## src/rtl/gt_cache_pkg.sv

```systemverilog
// Shared L1 / victim cache definitions: line and tag geometry,
// line_t / tag_t types and the address-to-line-tag helper.
package gt_cache_pkg;

  localparam int LINE_W   = 256;
  localparam int TAG_W    = 27;
  localparam int OFFSET_W = 5;

  typedef logic [LINE_W-1:0] line_t;
  typedef logic [TAG_W-1:0]  tag_t;

  function automatic tag_t line_tag(input logic [31:0] addr);
    return addr[31:OFFSET_W];
  endfunction

endpackage

```

## src/rtl/gt_victim_cam.sv

```systemverilog
// Combinational tag CAM: compares one probe tag against every valid entry.
// Ports: valid/tags (entry state), probe; match_oh, match_idx (lowest), any_match.
module gt_victim_cam #(
  parameter int DEPTH = 8,
  parameter int TAG_W = gt_cache_pkg::TAG_W
) (
  input  logic [DEPTH-1:0]            valid,
  input  logic [DEPTH-1:0][TAG_W-1:0] tags,
  input  logic [TAG_W-1:0]            probe,
  output logic [DEPTH-1:0]            match_oh,
  output logic [$clog2(DEPTH)-1:0]    match_idx,
  output logic                        any_match
);

  localparam int IDX_W = $clog2(DEPTH);

  always_comb begin
    match_oh  = '0;
    match_idx = '0;
    for (int i = 0; i < DEPTH; i++) begin
      match_oh[i] = valid[i] && (tags[i] == probe);
    end
    for (int i = DEPTH - 1; i >= 0; i--) begin
      if (match_oh[i]) match_idx = IDX_W'(i);
    end
    any_match = |match_oh;
  end

endmodule

```

## src/rtl/gt_victim_cache.sv

```systemverilog
// Exclusive, fully associative victim cache behind the direct-mapped L1.
// Ports: CLK, RST (async, active-high), flush; lookup_valid/lookup_tag;
// evict_valid/evict_tag/evict_data; registered resp_valid/resp_hit/resp_data;
// occupancy. Macro GT_VICTIM_STATS_EN adds saturating hit_count/miss_count.
module gt_victim_cache #(
  parameter int DEPTH  = 8,
  parameter int TAG_W  = gt_cache_pkg::TAG_W,
  parameter int LINE_W = gt_cache_pkg::LINE_W
) (
  input  logic                       CLK,
  input  logic                       RST,
  input  logic                       flush,
  input  logic                       lookup_valid,
  input  logic [TAG_W-1:0]           lookup_tag,
  input  logic                       evict_valid,
  input  logic [TAG_W-1:0]           evict_tag,
  input  logic [LINE_W-1:0]          evict_data,
  output logic                       resp_valid,
  output logic                       resp_hit,
  output logic [LINE_W-1:0]          resp_data,
`ifdef GT_VICTIM_STATS_EN
  output logic [31:0]                hit_count,
  output logic [31:0]                miss_count,
`endif
  output logic [$clog2(DEPTH):0]     occupancy
);

  localparam int IDX_W = $clog2(DEPTH);
  localparam int OCC_W = IDX_W + 1;

  logic [DEPTH-1:0]              valid_q, valid_d;
  logic [DEPTH-1:0][TAG_W-1:0]   tag_q, tag_d;
  logic [DEPTH-1:0][LINE_W-1:0]  data_q, data_d;
  logic [IDX_W-1:0]              rr_q, rr_d;
  logic                          resp_valid_q, resp_valid_d;
  logic                          resp_hit_q, resp_hit_d;
  logic [LINE_W-1:0]             resp_data_q, resp_data_d;
  logic [OCC_W-1:0]              occ_q, occ_d;

  logic [DEPTH-1:0] lk_oh, ev_oh;
  logic [IDX_W-1:0] lk_idx, ev_idx, free_idx, wr_idx;
  logic             lk_any, ev_any, free_any, wr_en, fwd, lk_hit;

  gt_victim_cam #(.DEPTH(DEPTH), .TAG_W(TAG_W)) u_cam_lk (
    .valid(valid_q), .tags(tag_q), .probe(lookup_tag),
    .match_oh(lk_oh), .match_idx(lk_idx), .any_match(lk_any)
  );

  gt_victim_cam #(.DEPTH(DEPTH), .TAG_W(TAG_W)) u_cam_ev (
    .valid(valid_q), .tags(tag_q), .probe(evict_tag),
    .match_oh(ev_oh), .match_idx(ev_idx), .any_match(ev_any)
  );

  always_comb begin
    free_idx = '0;
    for (int i = DEPTH - 1; i >= 0; i--) begin
      if (!valid_q[i]) free_idx = IDX_W'(i);
    end
    free_any = ~&valid_q;
    fwd      = lookup_valid && evict_valid && (lookup_tag == evict_tag);
    lk_hit   = lookup_valid && lk_any;
  end

  always_comb begin
    valid_d      = valid_q;
    tag_d        = tag_q;
    data_d       = data_q;
    rr_d         = rr_q;
    resp_valid_d = lookup_valid;
    resp_hit_d   = 1'b0;
    resp_data_d  = '0;
    wr_en        = 1'b0;
    wr_idx       = '0;
    if (flush) begin
      valid_d = '0;
      rr_d    = '0;
    end else if (fwd) begin
      // Line bounces straight back to L1; drop every stored copy.
      resp_hit_d  = 1'b1;
      resp_data_d = evict_data;
      valid_d     = valid_q & ~lk_oh;
    end else begin
      if (lk_hit) begin
        resp_hit_d      = 1'b1;
        resp_data_d     = data_q[lk_idx];
        valid_d[lk_idx] = 1'b0;
      end
      if (evict_valid) begin
        wr_en = 1'b1;
        if (lk_hit)        wr_idx = lk_idx;
        else if (ev_any)   wr_idx = ev_idx;
        else if (free_any) wr_idx = free_idx;
        else begin
          wr_idx = rr_q;
          rr_d   = rr_q + 1'b1;
        end
      end
    end
    if (wr_en) begin
      valid_d[wr_idx] = 1'b1;
      tag_d[wr_idx]   = evict_tag;
      data_d[wr_idx]  = evict_data;
    end
    occ_d = '0;
    for (int i = 0; i < DEPTH; i++) begin
      occ_d = occ_d + OCC_W'(valid_d[i]);
    end
  end

  always_ff @(posedge CLK or posedge RST) begin
    if (RST) begin
      valid_q      <= '0;
      rr_q         <= '0;
      resp_valid_q <= 1'b0;
      resp_hit_q   <= 1'b0;
      resp_data_q  <= '0;
      occ_q        <= '0;
    end else begin
      valid_q      <= valid_d;
      rr_q         <= rr_d;
      resp_valid_q <= resp_valid_d;
      resp_hit_q   <= resp_hit_d;
      resp_data_q  <= resp_data_d;
      occ_q        <= occ_d;
    end
  end

  // Payload is qualified by valid_q, so it carries no reset.
  always_ff @(posedge CLK) begin
    tag_q  <= tag_d;
    data_q <= data_d;
  end

  assign resp_valid = resp_valid_q;
  assign resp_hit   = resp_hit_q;
  assign resp_data  = resp_data_q;
  assign occupancy  = occ_q;

`ifdef GT_VICTIM_STATS_EN
  logic [31:0] hit_cnt_q, hit_cnt_d, miss_cnt_q, miss_cnt_d;

  always_comb begin
    hit_cnt_d  = hit_cnt_q;
    miss_cnt_d = miss_cnt_q;
    if (resp_valid_d && resp_hit_d && (hit_cnt_q != 32'hFFFF_FFFF))
      hit_cnt_d = hit_cnt_q + 32'd1;
    if (resp_valid_d && !resp_hit_d && (miss_cnt_q != 32'hFFFF_FFFF))
      miss_cnt_d = miss_cnt_q + 32'd1;
  end

  always_ff @(posedge CLK or posedge RST) begin
    if (RST) begin
      hit_cnt_q  <= '0;
      miss_cnt_q <= '0;
    end else begin
      hit_cnt_q  <= hit_cnt_d;
      miss_cnt_q <= miss_cnt_d;
    end
  end

  assign hit_count  = hit_cnt_q;
  assign miss_count = miss_cnt_q;
`endif

endmodule
```

## config.mk

```make
export PLATFORM = asap7
export DESIGN_NAME = gt_victim_cache
export DESIGN_NICKNAME = d
export VERILOG_FILES = /design/src/rtl/gt_cache_pkg.sv /design/src/rtl/gt_victim_cam.sv /design/src/rtl/gt_victim_cache.sv
export SDC_FILE = /design/constraint.sdc
export NUM_CORES = 2
export LEC_CHECK = 0
export ABC_AREA = 1
export BUFFER_PORTS_ARGS = -buffer_cell BUFx2_ASAP7_75t_R
export CORE_MARGIN = 1
export CORE_UTILIZATION = 50
export CORNER = TC
export CTS_CLUSTER_SIZE = 24
export DETAILED_ROUTE_END_ITERATION = 10
export GPL_ROUTABILITY_DRIVEN = 0
export PLACE_DENSITY_LB_ADDON = 0.1
export SETUP_SLACK_MARGIN = 40.0
export SLEW_MARGIN = 20
export SYNTH_ARGS = -nofsm -noshare
export SYNTH_HDL_FRONTEND = slang
export SYNTH_SLANG_ARGS = --single-unit
```

## constraint.sdc

```tcl
# times in ps, capacitances in fF
create_clock -name CLK -period 720 [get_ports CLK]
set_clock_uncertainty 10 [all_clocks]
set_input_delay 0 -clock CLK [delete_from_list [all_inputs] [get_ports CLK]]
set_output_delay 0 -clock CLK [all_outputs]
set_load 1 [all_outputs]
```

* Yosys cells after proc, flatten, opt, wreduce, memory -nomap -nowiden
Cells that the tools add are included.
** Word-level totals
- Bits of input ports :: 315
- Output and inout port bits :: 262
- Logic and storage cells :: 147
- Bits in registers :: 2537
** Cells by class
- Reduce and logical (&&, ||, !) cells :: 27
- Multiplexer cells :: 61
- Bitwise operators :: 5
- $lt $le $gt $ge :: 4
- Add/sub/neg operators :: 8
- Eq/ne operators :: 20
** Operators with widths (count)
- 2048-bit bitwise mux :: 1
- 256-bit 2-to-1 mux :: 5
- 256-bit binary-select mux with 3-bit select :: 1
- 256-bit demux with 3-bit select :: 1
- 27-bit equality test :: 17
- 216-bit bitwise mux :: 1
- 3-bit 2-to-1 mux :: 36
- 27-bit demux with 3-bit select :: 1
- 8-bit 2-to-1 mux :: 4
- 27-bit 2-to-1 mux :: 1
- 1-bit logical AND :: 21
- 4-bit by 1-bit adder with 4-bit output :: 4
- 8-bit bitwise AND :: 2
- 8-bit inverter :: 2
- 8-bit OR reduction :: 2
- 3-bit by 4-bit less-than comparator with 1-bit output, second input constant :: 2
- 1-bit 2-to-1 mux :: 8
- 8-bit OR :: 1
- 8-bit AND reduction :: 1
- 1-bit demux with 3-bit select :: 2
- 3-bit by 1-bit greater-or-equal comparator with 1-bit output, second input constant :: 2
- 2-bit != test, second input constant :: 3
- 5-bit AND reduction :: 1
- 3-bit by 1-bit adder with 4-bit output :: 1
- other kinds (4) :: 5

* Longest topological paths before layout
- Depth in word-level cells :: 28
- Mapped depth :: 32
- Mapped depth without buffers :: 27

* Modules after synthesis
A second synthesis with hierarchy kept.
** Unflattened totals
- Cells, all modules :: 13997
- Area, all modules :: 1765.376 um^2
** By module, submodules not included
- gt_victim_cache :: area each 1640.308 um^2, cells each 12909, sequential area each 763.671 um^2, times used 1
- gt_victim_cam :: area each 62.534 um^2, cells each 544, sequential area each 0.000 um^2, times used 2

* Least setup slack after synthesis
No wires, ideal clock.
- Path kind :: register to register
- From :: register tag_q[101] in the netlist's numbering
- To :: register occ_q[1] (netlist: occupancy[1])
- Period minus slack after synthesis :: 779.9 ps
- Required time :: 691.1 ps
- Setup time :: 18.9 ps
- Buffers on the path :: 4
- Data arrival time :: 751.0 ps
- Stages on the path, launching flop included :: 30
- Setup slack :: -59.9 ps
- Cell sequence :: DFFHQNx1 BUFx2 NOR2x1 NOR2x1 INVx1 NOR2x1 NAND2x1 NOR2x1 NAND2x1 NOR2x1 NOR2x2 NOR2x2 AOI21x1 AOI21x1 OAI21x1 NOR2x1 AND2x2 BUFx4f BUFx3 BUFx2 AO21x1 FAx1 INVx1 FAx1 INVx1 FAx1 INVx1 FAx1 INVx1 XOR2x2
** Between the ends
- Elaborated cells on any way between the ends :: 46
- Classes of those cells :: add/sub (7); order compare (4); eq/ne (2); mux (21); bitwise (5); reduce/logical (7)
** RTL lines
- start, declared :: RTL line gt_victim_cache.sv:32 : logic [DEPTH-1:0][TAG_W-1:0] tag_q, tag_d;
- start signal, assigned :: RTL line gt_victim_cache.sv:130 : tag_q <= tag_d;
- 27-bit equality test :: RTL line gt_victim_cam.sv:21 : match_oh[i] = valid[i] && (tags[i] == probe);
- 1-bit logical AND :: RTL line gt_victim_cam.sv:21
- 3-bit 2-to-1 mux (4 in series) :: RTL line gt_victim_cam.sv:24 : if (match_oh[i]) match_idx = IDX_W'(i);
- 3-bit 2-to-1 mux (tied with other cells) :: RTL line gt_victim_cache.sv:91 : else if (ev_any) wr_idx = ev_idx;
- 3-bit 2-to-1 mux / 1-bit logical AND (equally long branches) :: RTL line gt_victim_cache.sv:90, gt_victim_cache.sv:86
- 3-bit 2-to-1 mux / 1-bit 2-to-1 mux (equally long branches) :: RTL line gt_victim_cache.sv:88, gt_victim_cache.sv:86
- 3-bit 2-to-1 mux / 1-bit demux with 3-bit select (equally long branches) :: RTL line gt_victim_cache.sv:77, gt_victim_cache.sv:86
- 3-bit 2-to-1 mux / 8-bit inverter (equally long branches)
- (+2 left out)
- 1-bit 2-to-1 mux (implied by the code) / 8-bit 2-to-1 mux (equally long branches) :: RTL line gt_victim_cache.sv:100, gt_victim_cache.sv:77
- 1-bit demux with 3-bit select / 8-bit 2-to-1 mux (equally long branches) :: RTL line gt_victim_cache.sv:100, gt_victim_cache.sv:74
- 8-bit OR (no source line)
- 8-bit 2-to-1 mux * :: RTL line gt_victim_cache.sv:99 : if (wr_en) begin
- via valid_d[3] :: RTL line gt_victim_cache.sv:31 : logic [DEPTH-1:0] valid_q, valid_d;
- 3-bit by 1-bit adder with 4-bit output * :: RTL line gt_victim_cache.sv:106 : occ_d = occ_d + OCC_W'(valid_d[i]);
- 4-bit by 1-bit adder with 4-bit output * (4 in series) :: RTL line gt_victim_cache.sv:106
- via occ_d[1] :: RTL line gt_victim_cache.sv:38 : logic [OCC_W-1:0] occ_q, occ_d;
- end signal, assigned :: RTL line gt_victim_cache.sv:117 : occ_q <= '0;
- end signal, assigned :: RTL line gt_victim_cache.sv:124 : occ_q <= occ_d;
- end, declared :: RTL line gt_victim_cache.sv:38
Mark *: on every way through the listed nets, which the timed path passes. The rest lies on a longest branch.
A chain may end at the register's enable or synchronous reset.

* Worst setup path in the final report
- From :: register tag_q[207] in the netlist's numbering
- To :: register resp_data_q[104] (netlist: resp_data[104])
** Between the ends
- Word-level cells in the longest chain between the ends :: 15
- Elaborated cells on any way between the ends :: 17
- Classes of those cells :: eq/ne (1); mux (13); reduce/logical (3)
** RTL lines
- 27-bit equality test * :: RTL line gt_victim_cam.sv:21
- 1-bit logical AND * :: RTL line gt_victim_cam.sv:21
- 3-bit 2-to-1 mux (8 in series) :: RTL line gt_victim_cam.sv:24
- 256-bit binary-select mux with 3-bit select :: RTL line gt_victim_cache.sv:85 : resp_data_d = data_q[lk_idx];
- 256-bit 2-to-1 mux (implied by the code) :: RTL line gt_victim_cache.sv:85
- 256-bit 2-to-1 mux * :: RTL line gt_victim_cache.sv:83 : if (lk_hit) begin
- 256-bit 2-to-1 mux * :: RTL line gt_victim_cache.sv:77 : end else if (fwd) begin
- 256-bit 2-to-1 mux * :: RTL line gt_victim_cache.sv:74 : if (flush) begin
- via resp_data_d[104] :: RTL line gt_victim_cache.sv:37 : logic [LINE_W-1:0] resp_data_q, resp_data_d;
- end signal, assigned :: RTL line gt_victim_cache.sv:123 : resp_data_q <= resp_data_d;
- end, declared :: RTL line gt_victim_cache.sv:37
Mark *: on every way through the listed nets, which the timed path passes. The rest lies on a longest branch. The select of a mux whose other input is x is not followed.

==> results_dict.tcl <==
set metrics [dict create \
    cts_buffer_depth 4 \
    numClockSinks 2537 \
    crit_path_end_kind "register" \
    fin_nets 18700 \
    ys_ff_latch 2537 \
    track_usage_pct 15.3 \
    hold_slack_ps 22.3 \
    yosysWarnings 1 \
    cts_tree "built" \
    hold_class "in -> reg" \
    wl_m4_mm 6.08 \
    maxSlewViolCount 59 \
    crit_slowest_cell "DFFHQNx1" \
    synth_area_leader_cell "DFFHQNx1" \
    mostFrequentLayoutCells "3181 x BUFx2, 2248 x DFFHQNx1, 2181 x NAND2x1" \
    layout-drive-gt1-share_pct 32.8 \
    utilization_pct 59.2 \
    avgSynthCellArea_um2 0.126 \
    arrival_ps 834 \
    seq_area_frac_synth_pct 39.8 \
    finalSetupTns_ps -396 \
    netlist_area_um2 1920 \
    grt_overflow 0 \
    max-vdd-ir-drop_mv 3.01 \
    clock_tree.root_cell "BUFx16f" \
    core-area_um2 3830 \
    synthDistinctLibCells 42 \
    violations "max-slew violations, negative setup slack" \
    status "finished with violations" \
    ios 577 \
    netlist.area_leader.share_pct 34.4 \
    postSynth.asyncResetShare_pct 10.8 \
    cts_buffers 148 \
    ys.flop_type "DFFHQNx1" \
    fin_crit_sh_pct 103 \
    vias 149000 \
    drv_cap 0 \
    ant_nets 0 \
    clk_pin_slew_ps 24 \
    max_freq_mhz 1340 \
    die-area_um2 4090 \
    netlist_instances 15300 \
    relSlewSlack_pct -23.2 \
    wl_per_cell_um 2.85 \
    die_h_um 64.0 \
    htree_levels 4 \
    syn_to_final_growth_pct 18.2 \
    setup_slack_ps -25.0 \
    routedLengthm2_mm 20.1 \
    tightest_slew_ps 394 \
    wl_m3_mm 26.9 \
    firstDrtPassIters 5 \
    numPortBuffers 576 \
    final_common_cell "BUFx2" \
    path_class "reg -> reg" \
    rsz0062_at_grt "yes" \
    die_w_um 64.0 \
    slowest_delay_ps 64 \
    cp_max_fo 74 \
    reg2reg_slack_ps -25 \
    synth.area.top_cells "DFFHQNx1 34%, NAND2x1 10%, NOR2x1 8.4%, AO21x1 7.5%, AOI21x1 6.7%" \
    fillers 19700 \
    grt_pass1_vias 134000 \
    drc 0 \
    required_ps 809 \
    clock_latency_ps 129 \
    worstSetupStartpointType "register" \
    drt_iter0_drc 2447 \
    fp-row-count 229 \
    start_util_pct 50.1 \
    totalPowerFinal_mw 11.5 \
    setup_violations 55 \
    detail_route.vias_per_cell 7.75 \
    dp.final_hpwl_mm 33.9 \
    grt_pass1_wl_mm 79.0 \
    hold_viol_final 0 \
    grt_max_degree 120 \
    antenna_cells 0 \
    path_cells "BUFx3, AOI22x1, NAND2x1, NOR2x1, NAND2x1, NOR2x1, NAND2x2, BUFx3, OAI21x1, AOI21x1, OAI21x1, NAND2x2, BUFx3, BUFx3, BUFx16f, BUFx24, BUFx12f, BUFx16f, NAND2x1, AOI21x1, AOI21x1, OAI21x1, AOI21x1" \
    fin_crit_ps 745 \
    powerDensity_nw_per_um2 5070 \
    power.leakage_nw 2190 \
    drt_wl_total_mm 54.5 \
]
Yosys cell counts (25+ instances only):
cell	n
OAI22x1	326
XOR2x2	87
DFFASRHQNx1	273
NOR2x1	1852
AND2x2	275
XNOR2x2	87
OA21x2	1180
BUFx6f	34
BUFx3	246
BUFx4f	25
NAND3x1	51
NAND2x1	2202
AND3x1	95
AOI21x1	1107
AOI22x1	64
OR3x1	69
OAI21x1	591
NOR3x1	34
AO21x1	1656
INVx1	1474
BUFx2	1069
AOI221x1	73
DFFHQNx1	2264
critical path: cells and delay by family (launching register included):
family | cells | cell delay (ps)
buffers and inverters | 8 | 204
and+or+nand+nor | 7 | 152
AOI/OAI and AO/OA | 8 | 147
DFF | 1 | 64
per-layer routing:
| metal | GRT usage [%] | vias up | share of wire (%) |
|---|---|---|---|
| M7 | 0 | - | 0.011 |
| M6 | 0 | 6 | 0.048 |
| M5 | 2.48 | 14 | 2.6 |
| M4 | 3.16 | 1036 | 11 |
| M3 | 32.2 | 9600 | 49 |
| M2 | 36.3 | 83000 | 37 |
| M1 | - | 54900 | - |
report_power, final:
| group | total, mW | internal [mW] | switching [mW] |
|---|---|---|---|
| registers | 5.10 | 4.77 | 0.333 |
| logic | 2.35 | 1.24 | 1.11 |
| clock network | 4.04 | 2.48 | 1.57 |
final cells by class:
cell class                      instances  area (um^2)  area share, %
Sequential cell                      2537          764           33.7
Inverter                             1490         66.0           2.91
Clock buffer                          243         80.1           3.53
Timing Repair Buffer                 4044          339           14.9
Multi-Input combinational cell       9859          985           43.4
Tap cell                              689         20.1          0.886
Tie cell                              273         11.9          0.526
Clock inverter                         24         3.18          0.140
final timing paths:
check	depth (start not counted)	start	end
max	23	tag_q[207]$_DFFE_PP_	resp_data[104]$_DFF_PP0_
min	10	evict_data[197]	resp_data[197]$_DFF_PP0_
max reg2reg	23	tag_q[207]$_DFFE_PP_	resp_data[104]$_DFF_PP0_
min reg2reg	2	data_q[472]$_DFFE_PP_	data_q[472]$_DFFE_PP_
max in group asynchronous	11	RST	resp_data[228]$_DFF_PP0_
min in group asynchronous	10	RST	resp_data[93]$_DFF_PP0_
cells by family after synthesis:
family	share of synthesized area, %
adders and majority gates	0.0425
other	0.00228
buffers and inverters	9.03
DFF	39.8
AOI/OAI and AO/OA	28.1
xor gates and xnor gates	1.46
and+or+nand+nor	21.6
what timing repair did:
item	in CTS	in global routing
endpoints found under the hold margin	2772	0
setup buffers	20	70
hold buffers	2584	0
endpoints found under the setup margin	79	309
cloned	2	20
pin swaps	22	51
flip-flops by register name, summed over array words and instances (netlist names):
name        flops
data_q       2048
resp_data     256
tag_q         216
valid_q         8
occupancy       4
rr_q            3
resp_hit        1
resp_valid      1
per-stage QoR:
step,setup slack [ps],instances,cell area [um^2]
after floorplan,-34.9,15500,1930
after global placement,-39.1,16200,1970
after detailed placement,-21.5,16200,1970
after CTS,-7.52,19100,2250
after global routing,-43.5,19200,2270
final,-25.0,19200,2270
(Power assumes the default switching activity.)
